File: src/rtl/fetch_sequencer.sv
// Instruction fetch sequencer: reads an opcode plus 0-2 operand bytes from a
// byte-wide memory, presents them to the decoder and waits for completion.
module fetch_sequencer #(
   parameter int                    ADDR_WIDTH = 16,
   parameter int                    REG_WIDTH  = 8,
   parameter logic [ADDR_WIDTH-1:0] RESET_PC   = 16'h0000
) (
   input  logic                  clk,
   input  logic                  reset_n,
   input  logic                  halt,
   output logic [ADDR_WIDTH-1:0] mem_addr,
   output logic                  mem_rd,
   input  logic [REG_WIDTH-1:0]  mem_data,
   input  logic                  mem_valid,
   output logic [REG_WIDTH-1:0]  instruction,
   output logic [ADDR_WIDTH-1:0] operand,
   output logic                  instruction_ready,
   input  logic                  instruction_done,
   input  logic                  pc_load,
   input  logic [ADDR_WIDTH-1:0] pc_load_val,
   output logic [ADDR_WIDTH-1:0] pc,
   output logic                  illegal,
   output logic                  busy
);

   typedef enum logic [3:0] {
      IDLE,
      REQ_OP,
      WAIT_OP,
      REQ_LO,
      WAIT_LO,
      REQ_HI,
      WAIT_HI,
      ISSUE,
      WAIT_DONE
   } state_t;

   localparam logic [ADDR_WIDTH-1:0] PC_INC = {{(ADDR_WIDTH-1){1'b0}}, 1'b1};

   state_t     state;
   state_t     next_state;
   logic [1:0] n_cnt;
   logic       started;

   // Operand byte count from the aaa/bbb/cc fields of the opcode.
   function automatic logic [1:0] op_count(input logic [7:0] op);
      logic [2:0] aaa;
      logic [2:0] bbb;
      logic [1:0] n;
      aaa = op[7:5];
      bbb = op[4:2];
      n   = 2'd0;
      case (op[1:0])
         2'b01: n = (bbb == 3'b011 || bbb == 3'b110 || bbb == 3'b111) ? 2'd2 : 2'd1;
         2'b10: begin
            case (bbb)
               3'b000, 3'b001, 3'b101: n = 2'd1;
               3'b011, 3'b111:         n = 2'd2;
               default:                n = 2'd0;
            endcase
         end
         2'b00: begin
            if (bbb == 3'b000) begin
               if (aaa == 3'b001)
                  n = 2'd2;
               else if (aaa == 3'b000 || aaa == 3'b010 || aaa == 3'b011)
                  n = 2'd0;
               else
                  n = 2'd1;
            end else begin
               case (bbb)
                  3'b001, 3'b100, 3'b101: n = 2'd1;
                  3'b011, 3'b111:         n = 2'd2;
                  default:                n = 2'd0;
               endcase
            end
         end
         default: n = 2'd0;
      endcase
      return n;
   endfunction

   assign mem_rd   = (state == REQ_OP) || (state == REQ_LO) || (state == REQ_HI);
   assign mem_addr = mem_rd ? pc : '0;
   assign busy     = (state != IDLE);

   always_ff @(posedge clk or negedge reset_n) begin
      if (!reset_n)
         state <= IDLE;
      else
         state <= next_state;
   end

   always_comb begin
      next_state = state;
      case (state)
         // Leaving IDLE waits one edge after reset release so the first
         // request is never issued on the release edge itself.
         IDLE:      if (started && !halt) next_state = REQ_OP;
         REQ_OP:    next_state = WAIT_OP;
         WAIT_OP:   if (mem_valid) next_state = (op_count(mem_data[7:0]) == 2'd0) ? ISSUE : REQ_LO;
         REQ_LO:    next_state = WAIT_LO;
         WAIT_LO:   if (mem_valid) next_state = (n_cnt == 2'd2) ? REQ_HI : ISSUE;
         REQ_HI:    next_state = WAIT_HI;
         WAIT_HI:   if (mem_valid) next_state = ISSUE;
         ISSUE:     next_state = WAIT_DONE;
         WAIT_DONE: if (instruction_done) next_state = halt ? IDLE : REQ_OP;
         default:   next_state = IDLE;
      endcase
   end

   always_ff @(posedge clk or negedge reset_n) begin
      if (!reset_n) begin
         pc                <= RESET_PC;
         instruction       <= '0;
         operand           <= '0;
         n_cnt             <= 2'd0;
         illegal           <= 1'b0;
         instruction_ready <= 1'b0;
         started           <= 1'b0;
      end else begin
         started           <= 1'b1;
         illegal           <= 1'b0;
         instruction_ready <= (next_state == WAIT_DONE);
         case (state)
            WAIT_OP: begin
               if (mem_valid) begin
                  instruction <= mem_data;
                  operand     <= '0;
                  n_cnt       <= op_count(mem_data[7:0]);
                  illegal     <= (mem_data[1:0] == 2'b11);
                  pc          <= pc + PC_INC;
               end
            end
            WAIT_LO: begin
               if (mem_valid) begin
                  operand[REG_WIDTH-1:0] <= mem_data;
                  pc                     <= pc + PC_INC;
               end
            end
            WAIT_HI: begin
               if (mem_valid) begin
                  operand[2*REG_WIDTH-1:REG_WIDTH] <= mem_data;
                  pc                               <= pc + PC_INC;
               end
            end
            WAIT_DONE: begin
               if (instruction_done && pc_load)
                  pc <= pc_load_val;
            end
            default: ;
         endcase
      end
   end

endmodule
File: config.mk
export PLATFORM = ihp-sg13g2
export DESIGN_NAME = fetch_sequencer
export DESIGN_NICKNAME = d
export VERILOG_FILES = /design/src/rtl/fetch_sequencer.sv
export SDC_FILE = /design/constraint.sdc
export NUM_CORES = 1
export LEC_CHECK = 0
export ABC_AREA = 1
export BUFFER_PORTS_ARGS = -buffer_cell sg13g2_buf_2
export CORE_MARGIN = 20
export CORE_UTILIZATION = 47
export CTS_BUF_LIST = sg13g2_buf_4 sg13g2_buf_8
export DETAILED_ROUTE_END_ITERATION = 12
export HOLD_SLACK_MARGIN = 0.05
export PLACE_DENSITY = 0.79
export SYNTH_ARGS = -nofsm -noshare
export SYNTH_HDL_FRONTEND = slang
export SYNTH_SLANG_ARGS = --single-unit
File: constraint.sdc
create_clock -name clk -period 1.4 [get_ports clk]
set_input_delay 0.28 -clock clk [delete_from_list [all_inputs] [get_ports clk]]
set_output_delay 0.28 -clock clk [all_outputs]
set_load 0.02 [all_outputs]
==> flow_metrics.tcl, run 1 <==
set metrics [dict create \
    finish.utilization_pct 62.0 \
    drt-vias-per-instance 5.51 \
    fmax_mhz 688 \
    preCtsSetupSlack_ns -0.0361 \
    netlist_instances 300 \
    drtAntennaViolNets 0 \
    vias 2390 \
    core_sq_um 9160 \
    grt_max_degree 9 \
    cp_max_fo 3 \
    syn-num-nets 330 \
    required_ns 1.49 \
    clock_path_buffers 2 \
    power.density_nw_per_um2 1060 \
    hold_viol 0 \
    drtIter0Drc 155 \
    grt_pass1_wl_microns 15400 \
    fill_cells 508 \
    globalRouteOverflowTotal 0 \
    setup_tns_ns -0.146 \
    cts-htree-levels 3 \
    numCtsBuffers 9 \
    hold_end "pc[5]$_DFFE_PN0P_" \
    drv_cap 0 \
    rr_endpoint "pc[13]$_DFFE_PN0P_" \
    register_area_sq_um 2360 \
    area_growth_pct 27.3 \
    fin_skew_ns 0.00477 \
    synthTopCellsByArea "dfrbpq_1, o21ai_1, inv_1" \
    fp-row-count 25 \
    finalSetupViolations 4 \
    cts_hold_buffers 0 \
    drv_slew 0 \
    hold_start "pc_load_val[5]" \
    violations "negative setup slack" \
    wl_metal3_microns 4200 \
    num-nets-final 466 \
    wl_per_cell_microns 23.1 \
    cts_num_sinks 48 \
    cts_tree "done" \
    grt_antenna_before_repair 0 \
    clk_pin_slew_ns 0.05 \
    yosysMostFrequentCell "inv_1" \
    seq_area_frac_synth_pct 52.7 \
    routed_wl_microns 10000 \
    synth-main-ff-cell "dfrbpq_1" \
    cellLeakagePower_nw 245 \
    period_needed_ns 1.45 \
    drv_fanout 0 \
    die_x_microns 137 \
    avgSynthCellArea_sq_um 14.9 \
    tap_cells 0 \
    antenna_cells 0 \
    setup.worst_path.start_class "register" \
    insertion_delay_ns 0.22 \
    synth_top_area_share_pct 52.7 \
    multi_input_area_sq_um 1680 \
    worst_hold_path_type "primary input to register" \
    netlist_top_cells_count "inv_1, dfrbpq_1, o21ai_1" \
    yosysUniqueCellTypes 27 \
    setup_ws_ns -0.0541 \
    crit_path_end_kind "register" \
    portBuffers 89 \
    drive_above_1_share_pct 29.5 \
    ys_seq_elements 48 \
    rsz0062_at_grt "true" \
    syn_area_sq_um 4460 \
    wl_metal2_microns 5590 \
    hold_depth 3 \
    hold_slack_ns 0.227 \
    metal4_wirelength_microns 249 \
    peakVddDrop_uv 10200 \
    place_congestion 0.517 \
    grt_usage_pct 7.19 \
    drc 0 \
    critical_path_class "register to register" \
    yosysTopAreaCell "dfrbpq_1" \
    yosys_warnings 1 \
    regToRegStartpoint "pc[0]$_DFFE_PN0P_" \
    die_y_microns 137 \
    outcome "finished, violations left" \
    period_share_pct 104 \
    die_area_sq_um 18900 \
    critPathArrivalTime_ns 1.55 \
    max_slew_margin_pct 91.2 \
    tightest_slew_ns 0.220 \
    cts_root_buf "buf_4" \
    rrSetupSlack_ns -0.05 \
    reg2reg_depth 9 \
    num_io_pins 90 \
    start_util_pct 48.7 \
    hpwl_microns 8020 \
    drt_pass1_iterations 4 \
    first_global_vias 2374 \
]
-- sequential cells by signal, indices dropped and copies added (netlist names) --
name and flops:
illegal 1, instruction_ready 1, started 1, n_cnt 2, state 3, instruction 8
pc 16, operand 16
-- critical path, cell delays in order (launching register included) --
cell      delay, ns
dfrbpq_2       0.20
nand2_2        0.07
nor3_2         0.16
nand4_1        0.19
nor3_2         0.16
buf_2          0.13
nand4_1        0.13
xnor2_1        0.13
a21o_1         0.11
o21ai_1        0.04
-- placed cells by master, fill, tap and decap left out, types with 4 or more instances in the layout --
cell	synthesis	layout
nor3_1	4	4
nand2b_1	4	4
dfrbpq_1	48	45
inv_2	3	4
buf_2	0	98
a22oi_1	10	10
o21ai_1	39	39
buf_1	6	34
nand3_1	24	24
nand2_2	5	5
inv_1	56	55
nor2_1	28	28
nand4_1	4	4
nand2_1	29	29
a21oi_1	18	16
buf_4	1	10
-- cell type report --
class,instances,share of cell area (%)
sequential,48,41.5
multi-input combinational,183,29.6
timing repair buffer,134,20.7
inverter,59,5.78
clock buffer,9,2.30
tie,1,0.128
-- logic make-up (layout without fill, tap and decap cells) --
| kind of cell | after synthesis | in the layout | share of synthesized area, % |
|---|---|---|---|
| mux | 3 | 3 | 1.22 |
| other cells | 1 | 1 | 0.163 |
| xor+xnor | 2 | 2 | 0.650 |
| buf+inv | 68 | 202 | 9.68 |
| simple gates | 108 | 108 | 20.7 |
| compound gates | 70 | 70 | 14.9 |
| flops | 48 | 48 | 52.7 |
-- per-stage QoR --
stage          area, sq um  std cells  total power (W)
2_1_floorplan         4460        300          0.00448
3_3_place_gp          5450        415          0.00538
3_5_place_dp          5450        415          0.00544
4_1_cts               5600        427          0.00597
5_1_grt               5680        434          0.00637
6_report              5680        434          0.00600
-- power by group --
part | internal, W | switching (W)
registers | 0.00270 | 0.000245
clock network | 0.000236 | 0.000278
logic | 0.000962 | 0.00158
-- per-layer routing --
layer | global-route usage [%] | vias to the layer above | part of all wire (%)
Metal3 | 10.8 | 53 | 42
Metal5 | 0 | - | 0
Metal1 | - | 1283 | -
Metal2 | 18.9 | 1054 | 56
Metal4 | 0 | 0 | 2.5
-- how the worst max path moves through the flow --
stage	startpoint	endpoint	slack, ns	cells past startpoint
floorplan	pc[0]$_DFFE_PN0P_	pc[15]$_DFFE_PN0P_	0.02	11
global placement	pc[0]$_DFFE_PN0P_	pc[15]$_DFFE_PN0P_	0.06	11
detailed placement	pc[0]$_DFFE_PN0P_	pc[15]$_DFFE_PN0P_	-0.04	11
CTS	pc[0]$_DFFE_PN0P_	pc[15]$_DFFE_PN0P_	0.008	11
global route	pc[0]$_DFFE_PN0P_	pc[13]$_DFFE_PN0P_	-0.14	9
finish	pc[0]$_DFFE_PN0P_	pc[13]$_DFFE_PN0P_	-0.05	9
-- repair_timing --
item                       CTS  global route
pin swaps                    1             7
resized for setup            1            10
setup endpoints to repair    6            24
setup buffers                3             8
Note: power is estimated with default switching activity, not from simulation.
==> run 2: changes to the inputs <==
PLACE_DENSITY = unset   (was 0.79)
PLACE_DENSITY_LB_ADDON = 0.12   (was unset)
==> run 2 against run 1 <==
Against the previous run: the flow now finishes without violations; register-to-register slack better by 0.10 ns; power grew 1.6%; sequential power about the same.
==> flow_metrics.tcl, run 2 (synthesized netlist as in run 1, its figures left out) <==
set metrics [dict create \
    cpMaxStageDelayCell "dfrbpq_2" \
    reg2reg_depth 10 \
    crit_path_frequent_cell "nor3_2" \
    power.density_nw_per_um2 1060 \
    cts_num_sinks 48 \
    drv_fanout 0 \
    cp_max_fo 3 \
    wl_metal2_microns 5490 \
    drive_above_1_share_pct 32.0 \
    placed_area_sq_um 5420 \
    rr_endpoint "pc[14]$_DFFE_PN0P_" \
    num_io_pins 90 \
    wl_metal3_microns 4330 \
    clock_path_buffers 2 \
    fmax_mhz 739 \
    drtAntennaViolNets 0 \
    fin_skew_ns 0.00496 \
    place_congestion 0.508 \
    grt_max_degree 9 \
    final_common_cell "buf_2" \
    p_clk_share_pct 8.6 \
    setup.worst_path.start_class "register" \
    tap_cells 0 \
    rsz0062_at_grt "true" \
    required_ns 1.51 \
    portBuffers 89 \
    drt_pass1_iterations 4 \
    cp_cell_sequence "nand2_2, nor3_2, nand4_1, buf_2, nor3_2, nand3_1, nor3_2, xor2_1, nor2_1, o21ai_1" \
    drtIter0Drc 162 \
    cts_root_buf "buf_4" \
    cpPeakStageDelay_ns 0.21 \
    hpwl_microns 8020 \
    critPathBufInv 1 \
    rrSetupSlack_ns 0.05 \
    swShare_pct 34.8 \
    max_slew_margin_pct 90.4 \
    peakVddDrop_uv 11600 \
    final_cell_mix "buf_2, inv_1, dfrbpq_1, o21ai_1, buf_1" \
    cp_top_family "simple AND/OR/NAND/NOR gates" \
    globalRouteOverflowTotal 0 \
    total_power_w 0.00609 \
    cts-htree-levels 3 \
    hold_depth 3 \
    start_util_pct 48.7 \
    p_comb_share_pct 43.2 \
    wl_per_cell_microns 23.1 \
    area_growth_pct 28.9 \
    die_x_microns 137 \
    tightest_slew_ns 0.242 \
    hold_start "pc_load_val[0]" \
    grt_antenna_before_repair 0 \
    clk_pin_slew_ns 0.05 \
    die_area_sq_um 18900 \
    outcome "completed" \
    insertion_delay_ns 0.23 \
    vias 2347 \
    num-nets-final 466 \
    cts_hold_buffers 0 \
    fp-row-count 25 \
    p_int_w 0.00397 \
    grt_pass1_wl_microns 15100 \
    regToRegStartpoint "pc[0]$_DFFE_PN0P_" \
    die_y_microns 137 \
    hold_viol 0 \
    crit_path_end_kind "register" \
    drt-vias-per-instance 5.41 \
    metal4_wirelength_microns 229 \
    routed_wl_microns 10000 \
    drc 0 \
    cts_tree "done" \
    power_switching_w 0.00212 \
    drv_cap 0 \
    antenna_cells 0 \
    highest_layer "Metal4" \
    numCtsBuffers 9 \
    drv_slew 0 \
    worst_hold_path_type "primary input to register" \
    reg_top3 "operand x16, pc x16, instruction x8" \
    first_global_vias 2392 \
    critical_path_class "register to register" \
    stdcell_area_sq_um 5750 \
    grt_usage_pct 7.17 \
    period_share_pct 96.7 \
    cellLeakagePower_nw 239 \
    period_needed_ns 1.35 \
    finalSetupViolations 0 \
    core_sq_um 9160 \
    hold_end "pc[0]$_DFFE_PN0P_" \
    seqPwrFrac_pct 48.2 \
    critPathArrivalTime_ns 1.46 \
]
==> run 2: cell types whose count changed in the layout (fill, tap and decap cells not counted), moves of 2 or more <==
cell | previous run | this run
nor2_1 | 28 | 20
nor2_2 | 2 | 10
buf_8 | 1 | 4
a21oi_1 | 16 | 18
a21oi_2 | 2 | 0
buf_1 | 34 | 32
==> run 2: power by group through the flow <==
stage	Clock [W]	Combinational, W	Sequential, W
finish	0.000523	0.00263	0.00294
global route	0.000580	0.00290	0.00299
CTS	0.000538	0.00249	0.00293
detailed placement	0	0.00247	0.00295
global placement	0	0.00244	0.00294
floorplan	0	0.00127	0.00321
==> run 2: tightest hold or removal path, delay by kind of cell <==
family	cells	cell delay, ns
buffers and inverters	1	0.06
AO/OA/AOI/OAI	1	0.05
AND/OR/NAND/NOR	1	0.03
==> run 2: area by class of cell <==
type                       count  area [sq um]
timing repair buffer         134          1220
fill                         518          3410
sequential                    48          2360
inverter                      59           330
multi-input combinational    183          1710
clock buffer                   9           131
tie                            1          7.26
==> run 2: stage by stage <==
| stage | setup slack, ns | instances | hold WS (ns) | TNS, ns | utilization [%] |
|---|---|---|---|---|---|
| after detailed placement | -0.0194 | 414 | 0.284 | -0.0295 | 59.2 |
| after global routing | -0.0856 | 434 | 0.207 | -0.211 | 62.8 |
| final | 0.0464 | 434 | 0.228 | 0 | 62.8 |
| after floorplan | 0.0231 | 300 | 0.269 | 0 | - |
| after global placement | 0.104 | 414 | 0.279 | 0 | 59.2 |
| after CTS | 0.00915 | 426 | 0.219 | 0 | 60.9 |
==> run 2: repair_timing <==
action                                  4_1_cts  5_1_grt
gates resized for setup                       2       24
setup buffers                                 3        8
endpoints found under the setup margin       10       23
pin swaps                                     1        3
==> run 2: worst max path at each step <==
stage                                     to              start  slack, ns  cells past startpoint
final                     pc[14]$_DFFE_PN0P_  pc[0]$_DFFE_PN0P_       0.05                     10
after global routing      pc[15]$_DFFE_PN0P_  pc[0]$_DFFE_PN0P_      -0.09                     12
after CTS                 pc[14]$_DFFE_PN0P_  pc[3]$_DFFE_PN0P_      0.009                     10
after detailed placement  pc[14]$_DFFE_PN0P_  pc[0]$_DFFE_PN0P_      -0.02                      9
after global placement    pc[15]$_DFFE_PN0P_  pc[0]$_DFFE_PN0P_       0.10                     11
after floorplan           pc[15]$_DFFE_PN0P_  pc[0]$_DFFE_PN0P_       0.02                     11
==> run 2: per-layer routing <==
metal | global-route usage (%) | vias to the layer above
Metal5 | 0 | -
Metal4 | 0 | 0
Metal3 | 11.3 | 34
Metal2 | 18.2 | 1034
Metal1 | - | 1279
==> run 3: changes to the inputs <==
CORE_UTILIZATION = 53   (was 47)
clock period = 1.55 ns   (was 1.4 ns; I/O delays follow)
==> run 3 against run 2 <==
Against the previous run: count of clock-buffer cells in the layout is the same; power decreased by 13%; maximum frequency decreased by 5.3%; die area decreased by 8.1%; highest routed layer is now Metal5.
==> flow_metrics.tcl, run 3 (synthesized netlist as in run 1, its figures left out) <==
set metrics [dict create \
    setup_tns_ns 0 \
    place_congestion 0.529 \
    drtAntennaViolNets 0 \
    preCtsSetupSlack_ns 0.118 \
    clock_path_buffers 2 \
    tap_cells 0 \
    reg2reg_depth 9 \
    wl_metal2_microns 5320 \
    rsz0062_at_grt "false" \
    outcome "completed" \
    numCtsBuffers 9 \
    start_util_pct 56.3 \
    grt_util_metal4_pct 0 \
    setup.worst_path.start_class "register" \
    cts_num_sinks 48 \
    drtIter0Drc 131 \
    die_x_microns 132 \
    setup_ws_ns 0.121 \
    use_metal3_pct 12.3 \
    finalSetupViolations 0 \
    peakVddDrop_uv 11100 \
    grt_max_degree 9 \
    fmax_mhz 700 \
    crit_path_end_kind "register" \
    fp-row-count 23 \
    core_sq_um 7930 \
    reg_top3 "operand x16, pc x16, instruction x8" \
    clk_pin_slew_ns 0.05 \
    wl_per_cell_microns 22.9 \
    regToRegStartpoint "pc[0]$_DFFE_PN0P_" \
    grt_antenna_before_repair 0 \
    rr_endpoint "pc[14]$_DFFE_PN0P_" \
    cts_tree "done" \
    drc 0 \
    stdcell_area_sq_um 5570 \
    num-nets-final 455 \
    globalRouteOverflowTotal 0 \
    cts_root_buf "buf_4" \
    vias 2341 \
    place_inst 408 \
    drv_slew 0 \
    drt-vias-per-instance 5.53 \
    first_global_vias 2438 \
    final_cell_mix "buf_2, inv_1, dfrbpq_1, o21ai_1, nand2_1" \
    insertion_delay_ns 0.23 \
    antenna_cells 0 \
    grt_pass1_wl_microns 15000 \
    power.density_nw_per_um2 957 \
    routed_wl_microns 9690 \
    period_needed_ns 1.43 \
    drive_above_1_share_pct 27.9 \
    max_slew_margin_pct 90.6 \
    hpwl_microns 7930 \
    tightest_slew_ns 0.236 \
    rrSetupSlack_ns 0.12 \
    top_usage_layer "Metal2" \
    startpoint "pc[0]$_DFFE_PN0P_" \
    drt_pass1_iterations 4 \
    area_growth_pct 24.7 \
    worst_hold_path_type "primary input to register" \
    grt_usage_pct 7.68 \
    critical_path_class "register to register" \
    crit_path_end "pc[14]$_DFFE_PN0P_" \
    fin_skew_ns 0.00482 \
    required_ns 1.66 \
    cp_max_fo 5 \
    cts-htree-levels 3 \
    drv_cap 0 \
    cts_hold_buffers 0 \
    cellLeakagePower_nw 178 \
    critPathArrivalTime_ns 1.54 \
    instances_no_fill 423 \
    placed_area_sq_um 5380 \
    die_y_microns 132 \
    hold_viol 0 \
    wl_metal3_microns 4240 \
    drv_fanout 0 \
    num_io_pins 90 \
    portBuffers 89 \
    die_area_sq_um 17400 \
    final_common_cell "buf_2" \
    grtUsagemetal2_pct 19.2 \
    metal4_wirelength_microns 128 \
    period_share_pct 92.2 \
]
## run 3: timing repair
| action | 4_1_cts | 5_1_grt |
|---|---|---|
| endpoints found under the setup margin | 0 | 16 |
| endpoints found under the hold margin | 0 | 0 |
| setup buffers | 0 | 6 |
| gates resized for setup | 0 | 1 |
## run 3: layout make-up
class                      count  area [sq um]
clock buffer                   9           131
fill                         398          2360
inverter                      59           327
multi-input combinational    183          1670
sequential                    48          2350
tie                            1          7.26
timing repair buffer         123          1080
## run 3: report_power, final
group / internal [W] / switching [W] / total (W)
Sequential: 0.00243 / 0.000220 / 0.00265
Combinational: 0.000822 / 0.00139 / 0.00221
Clock: 0.000213 / 0.000248 / 0.000461
## run 3: critical path, cell delays in order, from the launching register on
cell      delay, ns
dfrbpq_1       0.21
nand2_2        0.08
nor3_2         0.11
nand4_1        0.18
nor3_2         0.17
nand3_1        0.15
nor3_2         0.16
xor2_1         0.14
nor2_1         0.04
o21ai_1        0.08
## run 3: metrics by stage
| step | hold slack (ns) | util (%) | total power (W) |
|---|---|---|---|
| after floorplan | 0.269 | - | 0.00405 |
| after global placement | 0.281 | 67.9 | 0.00483 |
| after detailed placement | 0.288 | 67.9 | 0.00487 |
| after CTS | 0.251 | 69.5 | 0.00534 |
| after global routing | 0.242 | 70.2 | 0.00566 |
| final | 0.257 | 70.2 | 0.00533 |
## run 3: worst min path at each step
| stage | depth (start not counted) | from | endpoint |
|---|---|---|---|
| 3_5_place_dp | 2 | instruction[1]$_DFFE_PN0P_ | instruction[1]$_DFFE_PN0P_ |
| 3_3_place_gp | 2 | n_cnt[0]$_DFFE_PN0P_ | n_cnt[0]$_DFFE_PN0P_ |
| 2_1_floorplan | 2 | n_cnt[0]$_DFFE_PN0P_ | n_cnt[0]$_DFFE_PN0P_ |
| 4_1_cts | 3 | pc_load_val[11] | pc[11]$_DFFE_PN0P_ |
| 6_report | 3 | pc_load_val[0] | pc[0]$_DFFE_PN0P_ |
| 5_1_grt | 3 | pc_load_val[5] | pc[5]$_DFFE_PN0P_ |
## run 3: metal layers
metal / part of all wire [%] / up-vias
Metal5: 0.083 / -
Metal4: 1.3 / 2
Metal2: 55 / 1033
Metal3: 44 / 47
Metal1: - / 1259
